[config.mk]
export PLATFORM = ihp-sg13g2
export DESIGN_NAME = rx_alu_sequencer
export DESIGN_NICKNAME = d
export VERILOG_FILES = /design/src/rtl/rx_alu_sequencer_pkg.sv /design/src/rtl/rx_alu_sequencer_edge_detect_pos.sv /design/src/rtl/rx_alu_sequencer.sv
export SDC_FILE = /design/constraint.sdc
export NUM_CORES = 1
export LEC_CHECK = 0
export BUFFER_PORTS_ARGS = -buffer_cell sg13g2_buf_1
export CAP_MARGIN = 20
export CORE_MARGIN = 20
export CORE_UTILIZATION = 30
export CTS_BUF_LIST = sg13g2_buf_4 sg13g2_buf_8
export DETAILED_ROUTE_END_ITERATION = 10
export SYNTH_ARGS = -nofsm -noshare
export SYNTH_HDL_FRONTEND = slang
export SYNTH_SLANG_ARGS = --single-unit
export TNS_END_PERCENT = 20
[constraint.sdc]
create_clock -name i_clock -period 1.7 [get_ports i_clock]
set_input_delay 0.34 -clock i_clock [delete_from_list [all_inputs] [get_ports i_clock]]
set_output_delay 0.34 -clock i_clock [all_outputs]
set_load 0.1 [all_outputs]
[src/rtl/rx_alu_sequencer_pkg.sv]
// Shared definitions for the UART <-> ALU byte sequencer: data widths common
// with the rx, tx and ALU blocks, the one-hot state encodings and a helper
// for sizing the inactivity counter.
package rx_alu_sequencer_pkg;

  localparam int WIDTH_WORD_DEF     = 8;
  localparam int LEN_DATA_DEF       = 8;
  localparam int LEN_OPCODE_DEF     = 6;
  localparam int TIMEOUT_CYCLES_DEF = 1000000;

  // One-hot sequencer states
  typedef enum logic [5:0] {
    STATE_WAIT_A  = 6'b000001,
    STATE_WAIT_B  = 6'b000010,
    STATE_WAIT_OP = 6'b000100,
    STATE_EXEC    = 6'b001000,
    STATE_SEND    = 6'b010000,
    STATE_WAIT_TX = 6'b100000
  } state_t;

  // Counter width able to hold TIMEOUT_CYCLES-1, never narrower than one bit
  function automatic int cnt_width(input int cycles);
    if (cycles > 1) begin
      return $clog2(cycles);
    end else begin
      return 1;
    end
  endfunction

endpackage

[src/rtl/rx_alu_sequencer_edge_detect_pos.sv]
// 1-bit rising-edge detector. The pulse is combinational from the current
// level and the level registered on the previous clock, so a level held high
// for many clocks produces exactly one pulse on its first cycle.
module edge_detect_pos (
  input  logic i_clock,
  input  logic i_reset,
  input  logic i_level,
  output logic o_edge
);

  logic prev_r;

  // Remember last cycle's level; cleared by synchronous active-low reset
  always_ff @(posedge i_clock) begin
    if (!i_reset) begin
      prev_r <= 1'b0;
    end else begin
      prev_r <= i_level;
    end
  end

  assign o_edge = i_level & ~prev_r;

endmodule

[src/rtl/rx_alu_sequencer.sv]
// Byte sequencer between the UART receiver/transmitter and the ALU.
// Collects operand A, operand B and opcode from successive received bytes,
// lets the ALU settle for one cycle, registers the result and strobes the
// transmitter, then waits for the transmitter to finish. An inactivity
// timeout returns a stalled sequence to WAIT_A, and bytes arriving while the
// block is busy are discarded with a drop pulse.
module rx_alu_sequencer
  import rx_alu_sequencer_pkg::*;
#(
  parameter int WIDTH_WORD     = WIDTH_WORD_DEF,
  parameter int LEN_DATA       = LEN_DATA_DEF,
  parameter int LEN_OPCODE     = LEN_OPCODE_DEF,
  parameter int TIMEOUT_CYCLES = TIMEOUT_CYCLES_DEF
) (
  input  logic                  i_clock,
  input  logic                  i_reset,
  input  logic                  i_rx_done,
  input  logic [WIDTH_WORD-1:0] i_data_rx,
  input  logic                  i_tx_done,
  input  logic [LEN_DATA-1:0]   i_alu_result,
  output logic [LEN_DATA-1:0]   o_operand_a,
  output logic [LEN_DATA-1:0]   o_operand_b,
  output logic [LEN_OPCODE-1:0] o_opcode,
  output logic                  o_tx_start,
  output logic [WIDTH_WORD-1:0] o_data_tx,
  output logic                  o_timeout,
  output logic                  o_drop
);

  localparam int               CNT_W    = cnt_width(TIMEOUT_CYCLES);
  localparam logic [CNT_W-1:0] CNT_LAST = CNT_W'(TIMEOUT_CYCLES - 1);
  localparam logic [CNT_W-1:0] CNT_ONE  = CNT_W'(1'b1);
  localparam logic [CNT_W-1:0] CNT_ZERO = CNT_W'(1'b0);

  state_t           state_r;
  state_t           state_next_s;
  logic             rx_evt_s;
  logic             tx_evt_s;
  logic [CNT_W-1:0] cnt_r;
  logic             cnt_hit_s;
  logic             count_en_s;
  logic             timeout_s;
  logic             drop_s;
  logic             cap_a_s;
  logic             cap_b_s;
  logic             cap_op_s;
  logic             exec_s;

  edge_detect_pos u_rx_edge (
    .i_clock (i_clock),
    .i_reset (i_reset),
    .i_level (i_rx_done),
    .o_edge  (rx_evt_s)
  );

  edge_detect_pos u_tx_edge (
    .i_clock (i_clock),
    .i_reset (i_reset),
    .i_level (i_tx_done),
    .o_edge  (tx_evt_s)
  );

  assign cnt_hit_s = (cnt_r == CNT_LAST);

  // State register
  always_ff @(posedge i_clock) begin
    if (!i_reset) begin
      state_r <= STATE_WAIT_A;
    end else begin
      state_r <= state_next_s;
    end
  end

  // Next-state logic; a byte/tx event always beats a timeout in the same cycle
  always_comb begin
    state_next_s = state_r;
    case (state_r)
      STATE_WAIT_A: begin
        if (rx_evt_s) begin
          state_next_s = STATE_WAIT_B;
        end else begin
          state_next_s = STATE_WAIT_A;
        end
      end
      STATE_WAIT_B: begin
        if (rx_evt_s) begin
          state_next_s = STATE_WAIT_OP;
        end else if (cnt_hit_s) begin
          state_next_s = STATE_WAIT_A;
        end else begin
          state_next_s = STATE_WAIT_B;
        end
      end
      STATE_WAIT_OP: begin
        if (rx_evt_s) begin
          state_next_s = STATE_EXEC;
        end else if (cnt_hit_s) begin
          state_next_s = STATE_WAIT_A;
        end else begin
          state_next_s = STATE_WAIT_OP;
        end
      end
      STATE_EXEC: begin
        state_next_s = STATE_SEND;
      end
      STATE_SEND: begin
        state_next_s = STATE_WAIT_TX;
      end
      STATE_WAIT_TX: begin
        if (tx_evt_s) begin
          state_next_s = STATE_WAIT_A;
        end else if (cnt_hit_s) begin
          state_next_s = STATE_WAIT_A;
        end else begin
          state_next_s = STATE_WAIT_TX;
        end
      end
      default: begin
        state_next_s = STATE_WAIT_A;
      end
    endcase
  end

  // Per-state decode of captures, counting, timeout and drop conditions
  always_comb begin
    cap_a_s    = 1'b0;
    cap_b_s    = 1'b0;
    cap_op_s   = 1'b0;
    exec_s     = 1'b0;
    count_en_s = 1'b0;
    timeout_s  = 1'b0;
    drop_s     = 1'b0;
    case (state_r)
      STATE_WAIT_A: begin
        cap_a_s = rx_evt_s;
      end
      STATE_WAIT_B: begin
        cap_b_s    = rx_evt_s;
        count_en_s = 1'b1;
        timeout_s  = cnt_hit_s & ~rx_evt_s;
      end
      STATE_WAIT_OP: begin
        cap_op_s   = rx_evt_s;
        count_en_s = 1'b1;
        timeout_s  = cnt_hit_s & ~rx_evt_s;
      end
      STATE_EXEC: begin
        exec_s = 1'b1;
        drop_s = rx_evt_s;
      end
      STATE_SEND: begin
        drop_s = rx_evt_s;
      end
      STATE_WAIT_TX: begin
        count_en_s = 1'b1;
        timeout_s  = cnt_hit_s & ~tx_evt_s;
        drop_s     = rx_evt_s;
      end
      default: begin
        cap_a_s = 1'b0;
      end
    endcase
  end

  // Inactivity counter: restarts on every state change, runs only while waiting
  always_ff @(posedge i_clock) begin
    if (!i_reset) begin
      cnt_r <= CNT_ZERO;
    end else if (state_next_s != state_r) begin
      cnt_r <= CNT_ZERO;
    end else if (count_en_s) begin
      cnt_r <= cnt_r + CNT_ONE;
    end else begin
      cnt_r <= CNT_ZERO;
    end
  end

  // Registered outputs: operand/opcode/result hold until recaptured, strobes last one cycle
  always_ff @(posedge i_clock) begin
    if (!i_reset) begin
      o_operand_a <= {LEN_DATA{1'b0}};
      o_operand_b <= {LEN_DATA{1'b0}};
      o_opcode    <= {LEN_OPCODE{1'b0}};
      o_data_tx   <= {WIDTH_WORD{1'b0}};
      o_tx_start  <= 1'b0;
      o_timeout   <= 1'b0;
      o_drop      <= 1'b0;
    end else begin
      if (cap_a_s) begin
        o_operand_a <= i_data_rx[LEN_DATA-1:0];
      end
      if (cap_b_s) begin
        o_operand_b <= i_data_rx[LEN_DATA-1:0];
      end
      if (cap_op_s) begin
        o_opcode <= i_data_rx[LEN_OPCODE-1:0];
      end
      if (exec_s) begin
        o_data_tx <= WIDTH_WORD'(i_alu_result);
      end
      o_tx_start <= (state_next_s == STATE_SEND);
      o_timeout  <= timeout_s;
      o_drop     <= drop_s;
    end
  end

endmodule
# Word level (Yosys, flattened, before mapping)
# Index checks and enable logic that the tools add are counted.
# word_totals
ff_bits	61
inputBits	20
out_inout_bits	33
wordCells	50
# classes
addsub	1
eq_ne	9
mux	14
bitwise	10
reduce_logical	5
# ops
cell	n
one-hot mux 6 bit (6 select lines)	1
adder 20 x 1 -> 20 bit, second input constant	1
equality test 20 bit, second input constant	1
equality test 6 x 5 -> 1 bit, second input constant	2
2-to-1 mux 6 bit	2
OR reduction 3 bit	3
equality test 6 x 1 -> 1 bit, second input constant	1
equality test 6 x 2 -> 1 bit, second input constant	1
equality test 6 x 3 -> 1 bit, second input constant	1
equality test 6 x 4 -> 1 bit, second input constant	1
equality test 6 bit, second input constant	1
2-to-1 mux 3 bit	2
!= test 6 bit	1
NOT 1 bit	6
2-to-1 mux 1 bit	5
bitwise AND 1 bit	4
2-to-1 mux 2 bit	2
2-to-1 mux 4 bit	1
one-hot mux 1 bit (2 select lines)	1
AND reduction 2 bit	1
OR reduction 2 bit	1

# Logic depth before layout (Yosys ltp)
# logic_depth
depth_word	6
ltp_mapped	8
depth_no_buf	6

# Cells and area by module
# Synthesis repeated with hierarchy kept, for this count alone.
# unflattened
hier_cells	264
hier_area_um2	5025.8
# modules_own_cells
mod	n_inst	cells_each	area_per_inst_um2
rx_alu_sequencer	1	256	4869.8
edge_detect_pos	2	4	78.0

# Worst setup path before layout
# No wires, ideal clock.
# synth_timing
path_type	flip-flop to flip-flop
startpoint	register o_tx_start (netlist name)
endpoint	register cnt_r[6]
setup_ps	121
t_arrival_ps	1390
setup_slack_ps	189
stages_incl_launch_ff	8
period_less_slack_ps	1511
path_cell_list	dfrbpq_1 > nor3_1 > nand4_1 > o21ai_1 > nand4_1 > or2_1 > buf_4 > nor2_2
# synth_rtl
element	line_no	rtl
end signal: assignment	rx_alu_sequencer.sv:172	cnt_r <= cnt_r + CNT_ONE;
end: declaration	rx_alu_sequencer.sv:39	logic [CNT_W-1:0] cnt_r;

# Worst setup path after layout
# layout_timing
startpoint	register cnt_r[0]
endpoint	register cnt_r[8]
# layout_between
elab_chain_cells	6
# layout_rtl
element	line_no	rtl
equality test 20 bit	rx_alu_sequencer.sv:63	assign cnt_hit_s = (cnt_r == CNT_LAST);
2-to-1 mux 6 bit (tied with other cells)	rx_alu_sequencer.sv:112	end else if (cnt_hit_s) begin
2-to-1 mux 6 bit (tied with other cells)	rx_alu_sequencer.sv:110	if (tx_evt_s) begin
one-hot mux 6 bit (6 select lines)	rx_alu_sequencer.sv:77	case (state_r)
!= test 6 bit	rx_alu_sequencer.sv:169	end else if (state_next_s != state_r) begin
OR reduction 3 bit (no line)	n/a	
# Several ways; a longest one is shown, not always the timed one.
# A chain may end at the register's enable or synchronous reset.

==> impl_metrics.ini <==
[status]
status = finished, violations left
violations = fanout limit

[clocking]
postCtsSetupRepairBufs = 0
ctsRootBufferMaster = buf_4
cts_made_buffers = 17
htree_levels = 4
clockBufferDepth = 2
clock-sinks = 60
post_cts_resized = 0
hold_buffers = 0
clk_pin_slew_worst_paths_ns = 0.03
cts_tree = done
clock_latency_ns = 0.33

[critical_path]
crit_path_start_kind = register
crit_arrival_ns = 1.63
cp_max_fo = 8
required_ns = 1.91
critPathKind = reg2reg
reg2reg_from = cnt_r[0]$_SDFF_PP0_
crit_start = cnt_r[0]$_SDFF_PP0_
crit_path_end_kind = register

[timing]
drv_fanout = 1
tightest_slew_ns = 0.449
maxClockFrequency_mhz = 705
hold_violations = 0
setup_viol = 0
maxSlewHeadroom = 0.821
final.period_utilization = 0.834
setup_tns_ns = 0
final.min_clock_period_ns = 1.42
fin_skew_ns = 0.00385
drv_slew = 0
rsz0062_at_grt = false
fin_hold_ws_ns = 0.182

[global_route]
overflow = 0
first_global_vias = 2226
grt_first_pass_wirelength_mm = 13.7
grt_max_degree = 17
antenna_found_initial = 0
grtUsageTotal = 0.0423

[route]
drtAntennaViolNets = 0
drt_iter0_markers = 63
detail_route.wl_per_cell_um = 21.0
vias = 2128
drt-metal2-wl_mm = 4.80
drt_first_pass_iters = 5
drc_errors = 0
wl_metal3_mm = 3.64
wl_metal4_um = 233
totalWireLength_mm = 8.67
vias_per_cell = 5.15

[die]
dieArea_um2 = 29400
dieWidth_um = 172
dieHeight_um = 172
core_area_um2 = 16800
well_tap_count = 0
rows = 34
initial_core_util = 0.308
io_pins = 53

[cells_and_area]
final_nets = 431
layout_common_cells = buf_1 (68), dfrbpq_1 (60), tiehi (60)
area_growth_syn_to_layout_pct = 23.7
fillers = 1055
antenna_cells = 0
final_common_cell = buf_1
final_util = 0.381
drive_gt1_frac = 0.0605
final_cells = 413

[worst_hold_path]
hp-start = i_alu_result[0]
min_path_type = in2reg

[power_and_ir_drop]
p_total_w = 0.00318
power_leakage_nw = 678
power_density_nw_per_um2 = 495
ir_worst_vdd_mv = 14.1

[yosys]
synth-seq-cells = 60
synth_cell_types = 28
yosys-top-cells-area = dfrbpq_1 (57%), mux2_1 (7.7%), and2_1 (5.1%), nor2_1 (3.8%), xor2_1 (3.6%)
synthCells = 276
ys.warnings.count = 1
syn_area_per_cell_um2 = 18.8
syn-cell-area_um2 = 5190
synth_top_area_frac = 0.566
seq_area_frac_synth = 0.566
yosysTopAreaCell = dfrbpq_1

[place]
port_buffers = 52
globalplace.congestion = 0.458
place_hpwl_mm = 6.76
place_inst = 392

[flow_run]
cap_viol_max_count = 0
==> worst paths after layout <==
kind,end,slack [ns],cells after the start
min,o_data_tx[0]$_SDFFE_PN0P_,0.18,3
max,cnt_r[8]$_SDFF_PP0_,0.28,7
max reg2reg,cnt_r[8]$_SDFF_PP0_,0.28,7
min reg2reg,o_data_tx[0]$_SDFFE_PN0P_,0.30,2
==> synthesized netlist by cell type <==
master,n
mux2_1,22
nand4_1,11
or2_1,2
buf_4,1
buf_1,8
nand3b_1,1
nand3_1,18
o21ai_1,8
nor2_1,27
nor4_1,3
nor2_2,7
nor2b_1,9
xnor2_1,8
a22oi_1,1
a21o_1,1
xor2_1,13
buf_2,2
inv_1,5
tiehi,1
or4_1,2
a21oi_1,11
and4_1,3
buf_8,1
nor3_1,3
dfrbpq_1,60
and2_1,29
nand2b_1,3
nand2_1,16
==> worst max-delay path, cell delays in order (launching register included) <==
cell and delay [ns]:
dfrbpq_1 0.22, and4_1 0.18, nand3_1 0.21, or4_1 0.24, nand4_1 0.06, buf_1 0.14, buf_1 0.18, nor2_1 0.07
==> kinds of logic (layout without fill, tap and decap cells) <==
group,count (synthesis),in the layout,synth area share
buf+inv,17,95,0.0272
flops,60,60,0.566
compound gates,21,21,0.0377
xor+xnor,21,21,0.0587
other cells,1,60,0.00140
simple gates,134,134,0.232
mux,22,22,0.0768
==> sequential cells by signal, indices dropped and copies added, names as in the netlist <==
register and flops:
cnt_r 20, o_data_tx 8, o_drop 1, o_opcode 6
o_operand_a 8, o_operand_b 8, o_timeout 1, o_tx_start 1
state_r 5, u_rx_edge.prev_r 1, u_tx_edge.prev_r 1
==> stage by stage <==
stage | worst slack, ns | cell area, µm²
final | 0.282 | 6420
after detailed placement | 0.219 | 6010
after global routing | 0.146 | 6420
after floorplan | 0.189 | 5620
after global placement | 0.256 | 6010
after CTS | 0.248 | 6420
==> power breakdown <==
| group | switching (W) | internal (W) |
|---|---|---|
| clock network | 0.000393 | 0.000714 |
| registers | 0.00000717 | 0.00193 |
| logic | 0.0000974 | 0.0000403 |
| total | 0.000497 | 0.00268 |
==> final cells by class <==
cell class / instances / area, µm² / area share
multi-input cells: 198 / 2110 / 0.328
repair buffers: 69 / 503 / 0.0782
clock buffers: 17 / 392 / 0.0610
clock inverters: 4 / 21.8 / 0.00339
flip-flops and latches: 60 / 2940 / 0.457
tie cells: 60 / 435 / 0.0678
inverters: 5 / 27.2 / 0.00424
==> metal layers <==
metal,track usage,part of all wire,vias up
Metal5,0,0,-
Metal1,-,-,1195
Metal2,0.109,0.55,886
Metal3,0.0655,0.42,47
Metal4,0,0.027,0
Power figures use the tool's default switching activity.
